`src/rtl/gate_accum.sv`:
```
// gate_accum: collects VEC_LEN signed fixed-point terms and presents their sum
// as one result. The Q format (FRACT_WIDTH fractional bits) passes through
// unchanged.
//
// Two states:
//   StAcc - accepting terms.
//   StOut - holding a completed result until the consumer takes it.
//
// Ports:
//   clk        clock, rising edge
//   rst        asynchronous active-high reset
//   clear      synchronous flush of the partial sum (no effect in StOut)
//   in_valid   in_data is valid
//   in_ready   block accepts in_data this cycle
//   in_data    signed term, DATA_WIDTH bits
//   out_valid  out_data holds a completed sum
//   out_ready  consumer takes out_data (ignored in StAcc)
//   out_data   signed sum of VEC_LEN terms, DATA_WIDTH bits
//   out_sat    out_data was clamped; qualified by out_valid
//
// Configuration macro:
//   GATE_ACCUM_SATURATE_EN  defined: clamp out-of-range sums and flag out_sat.
//                           undefined: out_data wraps (two's complement) and
//                           out_sat is constant 0.

module gate_accum #(
    parameter int unsigned DATA_WIDTH  = 16,
    parameter int unsigned FRACT_WIDTH = 8,
    parameter int unsigned VEC_LEN     = 4
) (
    input  logic                  clk,
    input  logic                  rst,
    input  logic                  clear,
    input  logic                  in_valid,
    output logic                  in_ready,
    input  logic [DATA_WIDTH-1:0] in_data,
    output logic                  out_valid,
    input  logic                  out_ready,
    output logic [DATA_WIDTH-1:0] out_data,
    output logic                  out_sat
);

    localparam int unsigned CntWidth = $clog2(VEC_LEN);
    localparam int unsigned AccWidth = DATA_WIDTH + CntWidth;

    // Elaboration-time guard on the legal parameter range.
    if (VEC_LEN < 2 || VEC_LEN > 256 || FRACT_WIDTH >= DATA_WIDTH) begin : g_param_check
        $error("gate_accum: illegal VEC_LEN or FRACT_WIDTH");
    end

    typedef enum logic [0:0] {StAcc, StOut} state_e;

    state_e                state_q, state_d;
    logic [AccWidth-1:0]   acc_q, acc_d;
    logic [CntWidth-1:0]   cnt_q, cnt_d;
    logic [DATA_WIDTH-1:0] data_q, data_d;
    logic                  sat_q, sat_d;

    logic [AccWidth-1:0]   sum;
    logic [DATA_WIDTH-1:0] res_data;
    logic                  res_sat;

    // Sign-extend the term; AccWidth is wide enough that VEC_LEN terms never overflow.
    assign sum = acc_q + {{CntWidth{in_data[DATA_WIDTH-1]}}, in_data};

`ifdef GATE_ACCUM_SATURATE_EN
    // The sum fits DATA_WIDTH iff every bit above the result's sign bit matches it.
    always_comb begin
        res_data = sum[DATA_WIDTH-1:0];
        res_sat  = 1'b0;
        if (sum[AccWidth-1:DATA_WIDTH-1] != {(CntWidth+1){sum[AccWidth-1]}}) begin
            res_sat  = 1'b1;
            res_data = sum[AccWidth-1] ? {1'b1, {(DATA_WIDTH-1){1'b0}}}
                                       : {1'b0, {(DATA_WIDTH-1){1'b1}}};
        end
    end
`else
    assign res_data = sum[DATA_WIDTH-1:0];
    assign res_sat  = 1'b0;
`endif

    always_comb begin
        state_d  = state_q;
        acc_d    = acc_q;
        cnt_d    = cnt_q;
        data_d   = data_q;
        sat_d    = sat_q;
        in_ready = 1'b0;
        unique case (state_q)
            StAcc: begin
                in_ready = ~clear;
                if (clear) begin
                    acc_d = '0;
                    cnt_d = '0;
                end else if (in_valid) begin
                    if (cnt_q == CntWidth'(VEC_LEN - 1)) begin
                        data_d  = res_data;
                        sat_d   = res_sat;
                        // Zero now so the return to StAcc needs only a state change.
                        acc_d   = '0;
                        cnt_d   = '0;
                        state_d = StOut;
                    end else begin
                        acc_d = sum;
                        cnt_d = cnt_q + 1'b1;
                    end
                end
            end
            StOut: begin
                if (out_ready) begin
                    state_d = StAcc;
                end
            end
            default: state_d = StAcc;
        endcase
    end

    always_ff @(posedge clk or posedge rst) begin
        if (rst) begin
            state_q <= StAcc;
            acc_q   <= '0;
            cnt_q   <= '0;
            data_q  <= '0;
            sat_q   <= 1'b0;
        end else begin
            state_q <= state_d;
            acc_q   <= acc_d;
            cnt_q   <= cnt_d;
            data_q  <= data_d;
            sat_q   <= sat_d;
        end
    end

    assign out_valid = (state_q == StOut);
    assign out_data  = data_q;
    assign out_sat   = sat_q;

endmodule

```
`config.mk`:
```
export PLATFORM = asap7
export DESIGN_NAME = gate_accum
export DESIGN_NICKNAME = d
export VERILOG_FILES = /design/src/rtl/gate_accum.sv
export SDC_FILE = /design/constraint.sdc
export NUM_CORES = 1
export LEC_CHECK = 0
export ABC_CLOCK_PERIOD_IN_PS = 440
export BUFFER_PORTS_ARGS = -buffer_cell BUFx2_ASAP7_75t_R
export CAP_MARGIN = 20
export CORE_ASPECT_RATIO = 1.75
export CORE_MARGIN = 1.5
export CORE_UTILIZATION = 25
export CORNER = BC
export DETAILED_ROUTE_END_ITERATION = 7
export PLACE_DENSITY = 0.4
export SYNTH_ARGS = -nofsm -noshare
export SYNTH_HDL_FRONTEND = slang
export SYNTH_SLANG_ARGS = --single-unit
```
`constraint.sdc`:
```
# times in ps, capacitances in fF
create_clock -name clk -period 440 [get_ports clk]
set_input_delay 22 -clock clk [delete_from_list [all_inputs] [get_ports clk]]
set_output_delay 22 -clock clk [all_outputs]
set_load 1 [all_outputs]
```
`asap7_excerpts/config.mk`:
```
# Excerpt of asap7/config.mk
# A value set with ?= is a default, which the design's own settings replace.
export DONT_USE_CELLS          = *x1p*_ASAP7* *xp*_ASAP7*
export DONT_USE_CELLS          += SDF* ICG*
export MIN_ROUTING_LAYER       ?= M2
export MIN_CLK_ROUTING_LAYER   ?= M4
export MAX_ROUTING_LAYER       ?= M7
```
`asap7_excerpts/tech.lef`:
```
# Excerpt of asap7/lef/asap7_tech_1x_201209.lef
LAYER M2
  TYPE ROUTING ;
  DIRECTION HORIZONTAL ;
  WIDTH 0.018 ;
  PITCH 0.045 0.036 ;
END M2
LAYER M3
  TYPE ROUTING ;
  DIRECTION VERTICAL ;
  PITCH 0.036 ;
  WIDTH 0.018 ;
END M3
LAYER M4
  TYPE ROUTING ;
  DIRECTION HORIZONTAL ;
  PITCH 0.048 ;
  WIDTH 0.024 ;
END M4
LAYER M5
  TYPE ROUTING ;
  DIRECTION VERTICAL ;
  PITCH 0.048 ;
  WIDTH 0.024 ;
END M5
LAYER M6
  TYPE ROUTING ;
  DIRECTION HORIZONTAL ;
  PITCH 0.064 ;
  WIDTH 0.032 ;
END M6
LAYER M7
  TYPE ROUTING ;
  DIRECTION VERTICAL ;
  PITCH 0.064 ;
  WIDTH 0.032 ;
  TYPE ROUTING ;
  DIRECTION VERTICAL ;
END M7
# Excerpt of asap7/lef/asap7sc7p5t_28_R_1x_220121a.lef
SITE asap7sc7p5t
  CLASS CORE ;
  SIZE 0.054 BY 0.270 ;
END asap7sc7p5t
```
`asap7_excerpts/setRC.tcl`:
```
# Excerpt of asap7/setRC.tcl
# Resistance in kohm and capacitance in fF, per um of wire. Final timing uses extracted values instead.
set_layer_rc -layer M2 -resistance 4.62311E-02 -capacitance 1.84542E-01
set_layer_rc -layer M3 -resistance 3.63251E-02 -capacitance 1.53955E-01
set_layer_rc -layer M4 -resistance 2.03083E-02 -capacitance 1.89434E-01
set_layer_rc -layer M5 -resistance 1.93005E-02 -capacitance 1.71593E-01
set_layer_rc -layer M6 -resistance 1.18619E-02 -capacitance 1.76146E-01
set_layer_rc -layer M7 -resistance 1.25311E-02 -capacitance 1.47030E-01
set_wire_rc -signal -resistance 3.23151E-02 -capacitance 1.73323E-01
set_wire_rc -clock -resistance 5.13971E-02 -capacitance 1.44549E-01
```
`asap7_excerpts/cells.lib`:
```
/* An excerpt, not the whole library; the values are those that the flow read. Cells: for some kinds
   of gate, the type with the most total area after synthesis of the first run. It also covers part
   of the worst setup path after layout of the first run. Delay tables are given for some arcs of
   that path. Of an arc's conditions, only those that set its delay on the path are kept. All files
   have the units and conditions of the first. Everything else is left out. */
/* asap7/lib/NLDM/asap7sc7p5t_AO_RVT_FF_nldm_211120.lib.gz */
library (asap7sc7p5t_AO_RVT_FF_nldm_211120) {
  delay_model : table_lookup;
  capacitive_load_unit (1,ff);
  leakage_power_unit : "1pW";
  time_unit : "1ps";
  voltage_unit : "1V";
  nom_temperature : 0;
  nom_voltage : 0.77;
  operating_conditions (PVT_0P77V_0C) {
    process : 1;
    temperature : 0;
    voltage : 0.77;
  }
  lu_table_template (delay_template_7x7_x1) {
    variable_1 : input_net_transition;
    variable_2 : total_output_net_capacitance;
  }
  cell (AO21x1_ASAP7_75t_R) {
    area : 0.08748;
    leakage_power () {
      value : 82.0151;
    }
    pin (Y) {
      direction : output;
      function : "(A1 * A2) + (B)";
      timing () {
        related_pin : "A2";
        timing_sense : positive_unate;
        timing_type : combinational;
        cell_rise (delay_template_7x7_x1) {
          index_1 ("5, 10, 20, 40, 80, 160, 320");
          index_2 ("0.72, 1.44, 2.88, 5.76, 11.52, 23.04, 46.08");
          values ( \
            "12.3905, 14.6609, 18.7278, 26.4243, 41.5564, 71.7318, 132", \
            "13.773, 16.0403, 20.1113, 27.8128, 42.9539, 73.1253, 133.401", \
            "15.9433, 18.2661, 22.3658, 30.0145, 45.1426, 75.31, 135.583", \
            "18.6427, 20.9522, 25.113, 32.9493, 48.1292, 78.3025, 138.572", \
            "22.2918, 24.644, 28.7704, 36.5386, 51.8416, 82.3442, 142.557", \
            "26.7957, 29.3292, 33.5759, 41.3537, 56.4963, 86.8103, 147.537", \
            "31.6977, 34.6586, 39.2014, 47.1008, 62.3716, 92.7601, 153.257" \
          );
        }
      }
    }
    pin (A1) {
      direction : input;
      capacitance : 0.620008;
    }
    pin (A2) {
      direction : input;
      capacitance : 0.634173;
    }
    pin (B) {
      direction : input;
      capacitance : 0.634463;
    }
  }
}
/* asap7/lib/NLDM/asap7sc7p5t_INVBUF_RVT_FF_nldm_220122.lib.gz */
library (asap7sc7p5t_INVBUF_RVT_FF_nldm_211120) {
  cell (INVx1_ASAP7_75t_R) {
    area : 0.04374;
    leakage_power () {
      value : 32.6162;
    }
    pin (Y) {
      direction : output;
      function : "!A";
    }
    pin (A) {
      direction : input;
      capacitance : 0.683716;
    }
  }
}
/* asap7/lib/NLDM/asap7sc7p5t_SIMPLE_RVT_FF_nldm_211120.lib.gz */
library (asap7sc7p5t_SIMPLE_RVT_FF_nldm_250407) {
  lu_table_template (delay_template_7x7) {
    variable_1 : input_net_transition;
    variable_2 : total_output_net_capacitance;
  }
  cell (AND2x2_ASAP7_75t_R) {
    area : 0.08748;
    cell_leakage_power : 91.3895;
    leakage_power () {
      value : 91.3895;
    }
    pin (Y) {
      direction : output;
      function : "(A * B)";
    }
    pin (A) {
      direction : input;
      capacitance : 0.565527;
    }
    pin (B) {
      direction : input;
      capacitance : 0.577011;
    }
  }
  cell (MAJx2_ASAP7_75t_R) {
    area : 0.13122;
    pin (Y) {
      direction : output;
      function : "(A * B) + (A * C) + (B * C)";
      timing () {
        related_pin : "C";
        timing_sense : positive_unate;
        timing_type : combinational;
        when : "(!A * B)";
        cell_fall (delay_template_7x7) {
          index_1 ("5, 10, 20, 40, 80, 160, 320");
          index_2 ("1.44, 2.88, 5.76, 11.52, 23.04, 46.08, 92.16");
          values ( \
            "19.4787, 22.0238, 26.22, 33.548, 47.25, 74.1126, 127.639", \
            "20.8327, 23.3755, 27.5774, 34.9111, 48.6112, 75.4806, 129.027", \
            "23.2751, 25.8125, 30.0167, 37.3536, 51.0621, 77.9285, 131.46", \
            "27.2151, 29.8201, 34.1, 41.498, 55.2253, 82.0925, 135.631", \
            "32.8908, 35.6421, 40.0452, 47.5941, 61.4261, 88.3516, 141.877", \
            "41.1653, 44.1324, 48.7748, 56.5461, 70.5465, 97.4658, 151.056", \
            "53.8078, 57.1327, 62.2559, 70.4565, 84.713, 111.675, 165.274" \
          );
        }
      }
    }
    pin (A) {
      direction : input;
      capacitance : 0.660089;
    }
    pin (B) {
      direction : input;
      capacitance : 1.2507;
    }
    pin (C) {
      direction : input;
      capacitance : 1.07706;
    }
  }
  cell (XNOR2x2_ASAP7_75t_R) {
    area : 0.16038;
    cell_leakage_power : 154.365;
    leakage_power () {
      value : 154.365;
    }
    pin (Y) {
      direction : output;
      function : "(A * B) + (!A * !B)";
    }
    pin (A) {
      direction : input;
      capacitance : 1.08224;
    }
    pin (B) {
      direction : input;
      capacitance : 1.01434;
    }
  }
}
/* asap7/lib/NLDM/asap7sc7p5t_SEQ_RVT_FF_nldm_220123.lib */
library (asap7sc7p5t_SEQ_RVT_FF_nldm_220123) {
  cell (DFFASRHQNx1_ASAP7_75t_R) {
    area : 0.37908;
    leakage_power () {
      value : 190.671;
    }
    pin (QN) {
      direction : output;
      function : "IQN";
    }
    pin (CLK) {
      direction : input;
      capacitance : 0.503152;
    }
    pin (D) {
      direction : input;
      capacitance : 0.623429;
    }
    pin (RESETN) {
      direction : input;
      capacitance : 0.802909;
    }
    pin (SETN) {
      direction : input;
      capacitance : 1.16446;
    }
    ff (IQN,IQNN) {
      clear : "!SETN";
      clocked_on : "CLK";
      next_state : "!D";
      preset : "!RESETN";
    }
  }
}
```
== After elaboration in Yosys (flattened, before gate mapping) ==
Cells that the tools add are included.
Cells by class
  add/sub/neg operators: 2
  eq/ne operators: 1
  multiplexer cells: 12
  bitwise logic cells: 2
  reductions and logical operators: 3
Operators by type and width (number)
  $mux 18: 3
  $add 18x18->18: 1
  $mux 2: 3
  $mux 1: 5
  $reduce_and 4->1: 1
  $add 2x1->2 const B: 1
  $eq 2x2->1 const B: 1
  $not 1->1: 2
  $pmux 1 s2: 1
  $reduce_and 2->1: 1
  $reduce_bool 2->1: 1
Storage, ports and cells
  flip-flop bits (word level): 37
  input bits: 21
  output and inout bits: 19
  logic and storage cells: 24

== Depth between registers and ports, before layout ==
Gate-level depths: netlist of the first run.
  depth in word-level cells: 5
  mapped depth: 10
  depth with buffers taken out: 10

== Least setup slack after synthesis of the first run ==
OpenSTA, ideal clock, no wires.
  path kind: flip-flop to flip-flop
  start point: reg acc_q[0]
  end point: reg data_q[14] (netlist: out_data[14])
  library setup time: 14.8 ps
  arrival time: 227.0 ps
  data required time: 425.2 ps
  setup slack: 198.2 ps
  stages on the path, launching flop included: 11
  buffers on the path: 0
  period minus slack after synthesis: 241.8 ps
  cell sequence: DFFASRHQNx1 -> INVx1 -> AND2x2 -> FAx1 -> INVx1 -> MAJx2 -> MAJx2 -> AO32x1 -> AO211x2 -> XNOR2x2 -> AO21x1
On the way
  longest elaborated chain between the ends: 1
RTL lines
  start, declared: RTL line 54  | logic [AccWidth-1:0] acc_q, acc_d;
  start signal, assigned: RTL line 121  | acc_q <= '0;
  start signal, assigned: RTL line 127  | acc_q <= acc_d;
  $add 18x18->18: RTL line 64  | assign sum = acc_q + {{CntWidth{in_data[DATA_WIDTH-1]}}, in_data};
  end signal, assigned: RTL line 129  | data_q <= data_d;
  end, declared: RTL line 56  | logic [DATA_WIDTH-1:0] data_q, data_d;
No other way between the ends.
A chain may end at the register's enable or synchronous reset.

== Worst setup path after layout of the first run ==
  start point: reg acc_q[0]
  end point: reg data_q[12] (netlist: out_data[12])
The elaborated chain is that of the path after synthesis.

== The excerpt's cells in the synthesized netlist of the first run ==
Cells by type
  DFFASRHQNx1: number 35, area 13.268 um2
  XNOR2x2: number 21, area 3.368 um2
  AO21x1: number 27, area 2.362 um2
  AND2x2: number 25, area 2.187 um2
  INVx1: number 41, area 1.793 um2
  MAJx2: number 3, area 0.394 um2
  other types (30): number 137, area 15.717 um2
  total: number 289, area 39.089 um2

== Cell delays on the worst setup path of the routed design of the first run ==
Extracted parasitics: loads include the wires, and delays are computed at the effective capacitance, not at the whole load.
Launch
  path kind: flip-flop to flip-flop
  launch clock arrival: 41.2 ps
Arcs
  DFFASRHQNx1: arc CLK to QN, edges rise to rise, wire delay to the input 0.0 ps, slew at the input 16.1 ps, load capacitance 2.62 fF, cell delay 48.4 ps
  INVx1: arc A to Y, edges rise to fall, wire delay to the input 0.1 ps, slew at the input 26.0 ps, load capacitance 2.08 fF, cell delay 13.0 ps
  AND2x2: arc A to Y, edges fall to fall, wire delay to the input 0.2 ps, slew at the input 16.7 ps, load capacitance 1.78 fF, cell delay 19.2 ps
  FAx1: arc CI to CON, edges fall to rise, wire delay to the input 0.1 ps, slew at the input 8.3 ps, load capacitance 1.78 fF, cell delay 20.1 ps
  INVx1: arc A to Y, edges rise to fall, wire delay to the input 0.1 ps, slew at the input 35.1 ps, load capacitance 1.14 fF, cell delay 10.9 ps
  MAJx2: arc C to Y, edges fall to fall, wire delay to the input 0.1 ps, slew at the input 13.5 ps, load capacitance 1.11 fF, cell delay 21.1 ps
  MAJx2: arc C to Y, edges fall to fall, wire delay to the input 0.1 ps, slew at the input 7.9 ps, load capacitance 3.55 fF, cell delay 23.6 ps
  AO21x1: arc A1 to Y, edges fall to fall, wire delay to the input 0.4 ps, slew at the input 14.7 ps, load capacitance 2.79 fF, cell delay 22.7 ps
  AO21x1: arc A1 to Y, edges fall to fall, wire delay to the input 0.2 ps, slew at the input 17.5 ps, load capacitance 3.52 fF, cell delay 25.3 ps
  XNOR2x2: arc A to Y, edges fall to rise, wire delay to the input 0.4 ps, slew at the input 21.2 ps, load capacitance 0.78 fF, cell delay 23.0 ps
  AO21x1: arc A2 to Y, edges rise to rise, wire delay to the input 0.1 ps, slew at the input 7.1 ps, load capacitance 0.67 fF, cell delay 12.8 ps
End of the path
  arrival time: 282.8 ps
  data required time: 468.5 ps
  setup slack: 185.7 ps

==> results of run 1 <==
-- power breakdown --
part | total, mW | internal [mW] | leakage, nW | switching [mW]
clock | 0.0924 | 0.0504 | 0.728 | 0.0420
combinational | 0.275 | 0.149 | 20.6 | 0.125
sequential | 0.176 | 0.150 | 3.96 | 0.0264
-- cell usage after synthesis --
master	instances
OA221x2	2
XOR2x2	10
OR2x2	7
OAI21x1	7
AO222x2	1
OR3x1	7
AO22x2	1
OA211x2	6
OA21x2	8
AND2x2	25
XNOR2x2	21
OAI22x1	1
BUFx2	11
AND4x1	2
MAJx2	3
AO21x1	27
AO31x2	2
INVx3	2
AO221x1	1
AO32x1	4
AOI22x1	1
NOR2x1	13
AO211x2	3
INVx1	41
AO22x1	9
NAND2x1	3
AOI21x1	3
AO21x2	2
DFFASRHQNx1	35
TIEHIx1	1
AOI211x1	3
AND3x1	17
FAx1	1
TIELOx1	1
OR4x1	3
NOR3x1	5
-- through the flow --
| stage | setup slack (ps) | cells | utilization [%] |
|---|---|---|---|
| after detailed placement | 186 | 471 | 30.4 |
| after CTS | 184 | 481 | 31.1 |
| after global routing | 175 | 481 | 31.1 |
| after global placement | 189 | 470 | 30.2 |
| final | 186 | 481 | 31.1 |
| after floorplan | 198 | 323 | - |
-- final cells by class --
type | instances | share of cell area [%]
tie | 36 | 3.32
timing repair buffer | 41 | 6.71
tap | 120 | 7.38
clock buffer | 8 | 1.97
multi-input combinational | 198 | 48.5
inverter | 43 | 4.09
sequential | 35 | 28.0
-- registers in the layout, indices dropped and copies added, names as in the netlist --
signal     cells
out_data      16
cnt_q          2
out_valid      1
acc_q         16
-- how the worst max path moves through the flow --
stage,start,endpoint,cells after the start
after floorplan,acc_q[0],out_data[14],10
after global placement,out_valid,out_data[13],5
after detailed placement,out_valid,out_data[13],5
after CTS,out_valid,out_data[13],5
after global routing,acc_q[0],out_data[12],10
final,acc_q[0],out_data[12],10
-- logic make-up after synthesis --
family	share of synthesized area (%)
AOI/OAI and AO/OA	25.1
xor gates and xnor gates	12.7
adders and majority gates	1.53
buffers and inverters	7.01
DFF	33.9
other	0.224
and+or+nand+nor	19.5
-- critical path, stage by stage (launching register included) --
cell	delay (ps)
DFFASRHQNx1	48
INVx1	13
AND2x2	19
FAx1	20
INVx1	11
MAJx2	21
MAJx2	24
AO21x1	23
AO21x1	25
XNOR2x2	23
AO21x1	13
-- repair_timing --
item                       CTS  global route
hold endpoints to repair     1             0
hold buffers                 2             0
setup buffers                0             0
setup endpoints to repair    0             0
-- per-layer routing --
metal | global-route usage [%] | share of wire, %
M2 | 8.48 | 33
M3 | 11.3 | 58
M4 | 1.17 | 4.0
M5 | 1.93 | 4.8
M6 | 0 | 0
M7 | 0 | 0
==> impl_metrics.yaml, run 1 <==
status:
  status: "finished clean"
timing:
  min_period_ps: 254
  finClkSkew_ps: 1.99
  setup_viol: 0
  maxSlewHeadroom_pct: 43.3
  finalMaxSlewViolations: 0
  tns_ps: 0
  rsz0062_at_grt: "false"
  tightest_slew_ps: 181
  finalHoldViolations: 0
  holdWs_ps: 3.47
  max_freq_ghz: 3.93
  finalCritPeriodShare_pct: 57.8
cts:
  cts_inserted_buffers: 5
  clk_pin_slew_ps: 16
  tritoncts: "done"
  clockRootBuffer: "BUFx4"
  clk-insertion-delay-late_ps: 42
  h-tree-depth: 2
  cts_resized: 0
  cts.sinks: 35
  clockBufferDepth: 2
die:
  die_area_um2: 243
  initial_core_util_pct: 25.7
  fp.dieH_um: 19.5
  rows: 60
  fp.coreArea_um2: 152
  dieWidth_um: 12.5
  ios: 40
setup_path:
  critPathCaptureType: "register"
  timing.rr.end: "out_data[12]"
  cp-start-kind: "register"
  path_class: "reg -> reg"
  worst-endpoint-required_ps: 468
  crit_arrival_ps: 283
  r2r_slack_ps: 186
  crit_fanout: 4
  reg2reg_from: "acc_q[0]"
  r2r_cells: 10
finish:
  finalInstanceArea_um2: 47.4
  antenna_cells: 0
  multi_input_area_um2: 23.0
  drive_above_1_share_pct: 39.3
  final-seq-area_um2: 13.3
  layout_common_cells: "41 x INVx1, 41 x BUFx2, 35 x DFFASRHQNx1, 35 x TIEHIx1, 27 x AO21x1"
  nFillCells: 794
  fin_nets: 382
  area_delta_synth_final_pct: 21.2
synth:
  netlist_area_um2: 39.1
  syn_area_per_cell_um2: 0.135
  synth.area.top_cells: "DFFASRHQNx1 34%, XNOR2x2 8.6%, AO21x1 6.0%"
  synth.top_cell.area_share_pct: 33.9
  synth_cell_types: 36
  synth-seq-cells: 35
  seq_area_frac_synth_pct: 33.9
  synth_top_area_cell: "DFFASRHQNx1"
  syn_inst: 289
  ys_warn_count: 1
drt:
  wl_m4_um: 37
  wl_per_cell_um: 1.92
  wl_m2_um: 303
  via_per_inst: 5.73
  dr.pass1.iters: 4
  vias: 2756
  ant_nets: 0
  drtIter0Drc: 54
  drc: 0
  wl_m3_um: 538
  wl_um: 924
flow_run:
  cap_violations: 0
grt:
  grt_pass1_wl_mm: 1.45
  track_usage_pct: 4.78
  overflow: 0
  grt_max_degree: 28
  grt_pass1_vias: 2750
placed_design:
  gp_congestion: 0.507
  dp_hpwl_um: 728
  place_area_um2: 46.3
  io_buffer_count: 38
worst_hold_path:
  holdCritPathClass: "in -> async"
pwr:
  p_leak_nw: 25.3
  irDropWorstVdd_v: 0.00183
  p_per_area_nw_per_um2: 11500
  power_mw: 0.543
(Power assumes the default switching activity.)
==> run 2: changes to the inputs <==
Settings changed: ABC_AREA from default to 1, ABC_CLOCK_PERIOD_IN_PS 440 to 220, PLACE_DENSITY 0.4 to 0.41.
Clock period 440 ps to 220 ps, I/O delays scaled along.
==> run 2 against run 1 <==
Compared with the run above:
- via count grew 14%
- fmax rose by 19%
- clock power grew 100%
- register-to-register slack worse by 180 ps
- synthesized area is 20% higher
- die area increased by 16%
- worst hold slack worse by 0.45 ps
- design area rose by 20%
- critical path type unchanged
- combinational power rose to 3.5 times the previous value
- synthesized cell count increased by 30%
- critical endpoint is now acc_q[12]
==> impl_metrics.yaml, run 2 <==
setup_path:
  crit_top_cell: "NAND2x1"
  cp_top_family: "simple AND/OR/NAND/NOR gates"
  path_class: "reg -> reg"
  cp_slowest_cell: "DFFASRHQNx1"
  r2r_slack_ps: 7
  cp-start-kind: "register"
  reg2reg_from: "acc_q[0]"
  cp_cell_sequence: "INVx2 -> NAND2x1 -> INVx1 -> FAx1 -> INVx1 -> NAND2x1 -> AOI21x1 -> NAND3x1 -> INVx2 -> OAI21x1 -> NAND2x1 -> OAI21x1"
  cp_slowest_stage_delay_ps: 47
  worst-endpoint-required_ps: 250
  critPathCaptureType: "register"
  crit_arrival_ps: 243
  crit_fanout: 3
  cp.buffers_inverters: 4
  r2r_cells: 12
  timing.rr.end: "acc_q[12]"
synth:
  ys_warn_count: 1
  synth-seq-cells: 35
  async_flop_share_pct: 100
  synth.top_cell.area_share_pct: 28.2
  synth_cell_types: 33
  synth.area.top_cells: "DFFASRHQNx1 28%, NAND2x1 10%, NOR2x1 9.7%"
  synth_top_area_cell: "DFFASRHQNx1"
  netlist_area_um2: 47.0
  synth-main-ff-cell: "DFFASRHQNx1"
  synth_most_common_cell: "INVx1"
  seq_area_frac_synth_pct: 28.2
  syn_inst: 376
  syn_area_per_cell_um2: 0.125
  ys_top_cells_by_count: "58 x INVx1, 54 x NAND2x1, 52 x NOR2x1"
drt:
  drtIter0Drc: 25
  dr.pass1.iters: 2
  wl_mm: 1.14
  ant_nets: 0
  wl_m2_um: 323
  drc: 0
  wl_m3_um: 730
  wl_m4_um: 30
  wl_per_cell_um: 1.91
  via_per_inst: 5.27
  vias: 3142
pwr:
  irDropWorstVdd_v: 0.00520
  power_mw: 1.60
  p_leak_nw: 30.2
  p_per_area_nw_per_um2: 28300
worst_hold_path:
  hold_path_startpoint: "in_data[0]"
  holdCritPathClass: "in -> reg"
  whs_path_depth: 3
  hold_end: "out_data[0]"
finish:
  layout_common_cells: "57 x INVx1, 54 x NAND2x1, 52 x NOR2x1, 45 x BUFx2, 37 x OAI21x1"
  fin_util_pct: 30.9
  drive_above_1_share_pct: 26.9
  finalInstanceArea_um2: 56.8
  area_delta_synth_final_pct: 20.7
  antenna_cells: 0
  final_common_cell: "INVx1"
  fin_cells: 596
  fin_nets: 485
timing:
  rsz0062_at_grt: "true"
  tns_ps: 0
  maxSlewHeadroom_pct: 68.7
  setup_viol: 0
  holdWs_ps: 3.02
  tightest_slew_ps: 100
  max_freq_ghz: 4.69
  finalHoldViolations: 0
  finalMaxSlewViolations: 0
  finClkSkew_ps: 2.85
  min_period_ps: 213
  worst_slack_ps: 6.91
  finalCritPeriodShare_pct: 96.9
die:
  dieWidth_um: 13.4
  ios: 40
  fp.dieH_um: 21.1
  rows: 66
  die_area_um2: 283
  fp.coreArea_um2: 184
  initial_core_util_pct: 25.6
placed_design:
  io_buffer_count: 38
  dp_hpwl_um: 978
  pre_cts_ws_ps: 2.00
  place_area_um2: 55.3
  placed_cells: 580
  gp_congestion: 0.580
grt:
  overflow: 0
  grt_pass1_wl_mm: 1.72
  grt_pass1_vias: 3204
  track_usage_pct: 4.99
  grt_max_degree: 36
cts:
  clockRootBuffer: "BUFx4"
  cts_inserted_buffers: 5
  clk-insertion-delay-late_ps: 43
  clockBufferDepth: 2
  h-tree-depth: 2
  cts.sinks: 35
  clk_pin_slew_ps: 19
  tritoncts: "done"
status:
  status: "finished clean"
flow_run:
  cap_violations: 0
-- run 2: metal layers --
layer	vias to the layer above	track usage (%)	share of wire, %
M7	-	0	0
M6	0	0	0
M5	0	1.85	4.6
M4	34	1.02	2.6
M3	72	13.3	64
M2	1754	7.36	28
M1	1282	-	-
-- run 2: timing repair --
item,CTS,global route
gates resized for setup,1,0
pin swaps,1,1
endpoints found under the setup margin,2,4
gates cloned,0,0
hold buffers,6,0
setup buffers,1,1
endpoints found under the hold margin,38,0
-- run 2: worst max path at each step --
| stage | from | to | slack [ps] | depth (start not counted) |
|---|---|---|---|---|
| after CTS | acc_q[0] | acc_q[12] | 2 | 12 |
| after global placement | acc_q[0] | acc_q[12] | 4 | 12 |
| after global routing | acc_q[0] | acc_q[12] | -3 | 12 |
| after detailed placement | acc_q[0] | acc_q[12] | 2 | 12 |
| final | acc_q[0] | acc_q[12] | 7 | 12 |
| after floorplan | acc_q[0] | acc_q[10] | 14 | 11 |
-- run 2: worst reg2reg max path, stage by stage, from the launching register on --
cell	delay, ps
DFFASRHQNx1	47
INVx2	10
NAND2x1	12
INVx1	10
FAx1	16
INVx1	17
NAND2x1	14
AOI21x1	14
NAND3x1	20
INVx2	8
OAI21x1	10
NAND2x1	11
OAI21x1	10
-- run 2: area by class of cell --
cell class                 instances  area (um^2)
fill                             944          127
clock inverter                     1       0.0875
timing repair buffer              51         3.94
tie                               36         1.57
sequential                        35         13.3
multi-input combinational        264         30.0
tap                              132         3.85
inverter                          70         3.25
clock buffer                       7        0.816
-- run 2: kinds of logic (layout without fill, tap and decap cells) --
group | after synthesis | count (layout) | synth area share [%]
flip-flops | 35 | 35 | 28.2
adder cells (fa/ha/maj) | 1 | 1 | 0.434
AO/OA/AOI/OAI | 90 | 90 | 21.9
buffers and inverters | 75 | 129 | 7.81
XOR/XNOR | 36 | 36 | 12.6
other | 2 | 36 | 0.186
AND/OR/NAND/NOR | 137 | 137 | 28.8
-- run 2: report_power, final --
group | switching, mW | internal, mW
clock | 0.0915 | 0.0936
sequential | 0.0916 | 0.354
combinational | 0.569 | 0.406
==> run 3: changes to the inputs <==
Settings changed: CELL_PAD_IN_SITES_DETAIL_PLACEMENT from default to 1, CELL_PAD_IN_SITES_GLOBAL_PLACEMENT from default to 1, GPL_ROUTABILITY_DRIVEN from default to 0, PLACE_DENSITY 0.41 to 0.49.
==> run 3 against run 2 <==
Compared with the run above:
- flip-flop and latch count stayed put
- clock power hardly changed
- clock skew is 0.70 ps higher
- global-route usage is 0.31 points higher
- worst setup slack better by 1.4 ps
- first-iteration DRC count is 40% higher
- design area hardly changed
- sequential power hardly changed
- critical path depth stayed put
- power is 0.18% higher
- critical endpoint is now out_data[12]
- final cell count is 0.17% higher
- worst hold slack hardly changed
- largest power group unchanged
==> impl_metrics.yaml, run 3 (synthesized netlist as in run 2, its figures left out) <==
status:
  status: "finished clean"
timing:
  rsz0062_at_grt: "true"
  maxSlewHeadroom_pct: 62.7
  finalHoldViolations: 0
  worst_slack_ps: 8.35
  finalCritPeriodShare_pct: 96.2
  finClkSkew_ps: 3.56
  setup_viol: 0
  min_period_ps: 212
  finalMaxSlewViolations: 0
  max_freq_ghz: 4.72
  tightest_slew_ps: 119
pwr:
  p_int_mw: 0.851
  power_frac_comb_pct: 60.6
  pwr-share-seq_pct: 27.8
  switching_share_pct: 47.1
  p_clk_share_pct: 11.6
  p_sw_mw: 0.757
  p_leak_nw: 30.2
  irDropWorstVdd_v: 0.00550
  power_mw: 1.61
  p_per_area_nw_per_um2: 28300
setup_path:
  cp_top_family: "simple AND/OR/NAND/NOR gates"
  worst-endpoint-required_ps: 259
  timing.rr.end: "out_data[12]"
  r2r_cells: 12
  cp_slowest_cell: "DFFASRHQNx1"
  path_class: "reg -> reg"
  reg2reg_from: "acc_q[0]"
  cp_cell_sequence: "INVx1 -> NAND2x1 -> INVx1 -> FAx1 -> INVx1 -> NAND2x1 -> AOI21x1 -> NAND3x1 -> BUFx3 -> NAND3x1 -> NAND2x1 -> AOI21x1"
  cp.buffers_inverters: 4
  crit_fanout: 3
  crit_arrival_ps: 251
  r2r_slack_ps: 8
  cp-start-kind: "register"
  critPathCaptureType: "register"
  cp_slowest_stage_delay_ps: 46
cts:
  tritoncts: "done"
  cts.sinks: 35
  cts_inserted_buffers: 5
  clk-insertion-delay-late_ps: 44
  clockRootBuffer: "BUFx4"
  clk_pin_slew_ps: 18
  clockBufferDepth: 2
  cts_resized: 0
  h-tree-depth: 2
die:
  fp.dieH_um: 21.1
  initial_core_util_pct: 25.6
  rows: 66
  ios: 40
  die_area_um2: 283
  dieWidth_um: 13.4
  fp.coreArea_um2: 184
drt:
  ant_nets: 0
  wl_mm: 1.17
  vias: 3193
  drtIter0Drc: 35
  drc: 0
  wl_per_cell_um: 1.96
  dr.pass1.iters: 2
  via_per_inst: 5.35
placed_design:
  dp_hpwl_mm: 1.03
  io_buffer_count: 38
  pre_cts_ws_ps: 7.23
finish:
  area_delta_synth_final_pct: 20.8
  antenna_cells: 0
  layout_common_cells: "58 x INVx1, 54 x NAND2x1, 52 x NOR2x1, 45 x BUFx2, 37 x OAI21x1"
  final_common_cell: "INVx1"
  drive_above_1_share_pct: 26.9
  fin_nets: 486
grt:
  grt_pass1_vias: 3339
  grt_pass1_wl_mm: 1.85
  grt_max_degree: 20
  overflow: 0
  track_usage_pct: 5.30
flow_run:
  cap_violations: 0
worst_hold_path:
  holdCritPathClass: "in -> async"
[run 3: stage by stage]
stage / cells / utilization (%) / area [um^2] / hold WS (ps) / TNS, ps
6_report: 597 / 30.9 / 56.8 / 3.05 / 0
5_1_grt: 597 / 30.9 / 56.8 / 2.41 / -4.04
4_1_cts: 594 / 30.8 / 56.5 / 3.09 / 0
3_5_place_dp: 580 / 30.0 / 55.2 / 29.1 / 0
3_3_place_gp: 580 / 30.0 / 55.2 / 29.4 / 0
2_1_floorplan: 410 / - / 48.5 / 16.9 / 0
[run 3: how the worst max path moves through the flow]
stage	cells past startpoint	startpoint	end	slack, ps
3_3_place_gp	12	acc_q[0]	acc_q[12]	8
5_1_grt	12	acc_q[0]	out_data[12]	-3
4_1_cts	12	acc_q[0]	acc_q[12]	4
3_5_place_dp	12	acc_q[0]	acc_q[12]	7
6_report	12	acc_q[0]	out_data[12]	8
2_1_floorplan	11	acc_q[0]	acc_q[10]	14
[run 3: area by class of cell]
type	instances	area, um^2
sequential	35	13.3
clock inverter	1	0.0875
clock buffer	7	0.816
inverter	70	3.24
tie	36	1.57
fill	1081	127
multi-input combinational	264	30.0
timing repair buffer	52	3.97
tap	132	3.85
[run 3: worst min-delay path: stages]
cell	delay, ps
BUFx2	10
BUFx2	12
INVx1	42
[run 3: timing repair]
action                                  4_1_cts  5_1_grt
endpoints found under the setup margin        0        4
hold buffers                                  6        0
setup buffers                                 0        3
endpoints found under the hold margin        19        0
[run 3: power groups by stage]
| stage | logic (mW) | clock network, mW | registers (mW) |
|---|---|---|---|
| finish | 0.975 | 0.186 | 0.446 |
| floorplan | 0.795 | 0 | 0.443 |
| global route | 1.03 | 0.199 | 0.453 |
| global placement | 0.980 | 0 | 0.453 |
| CTS | 0.990 | 0.194 | 0.448 |
| detailed placement | 0.983 | 0 | 0.455 |
[run 3: per-layer routing]
| layer | vias to the layer above | track usage (%) | routed length (um) | share of wire [%] |
|---|---|---|---|---|
| M7 | - | 0 | 0 | 0 |
| M6 | 0 | 0 | 0 | 0 |
| M5 | 0 | 1.50 | 39 | 3.3 |
| M4 | 31 | 1.17 | 36 | 3.1 |
| M3 | 67 | 13.9 | 755 | 64 |
| M2 | 1812 | 8.36 | 342 | 29 |
| M1 | 1283 | - | - | - |
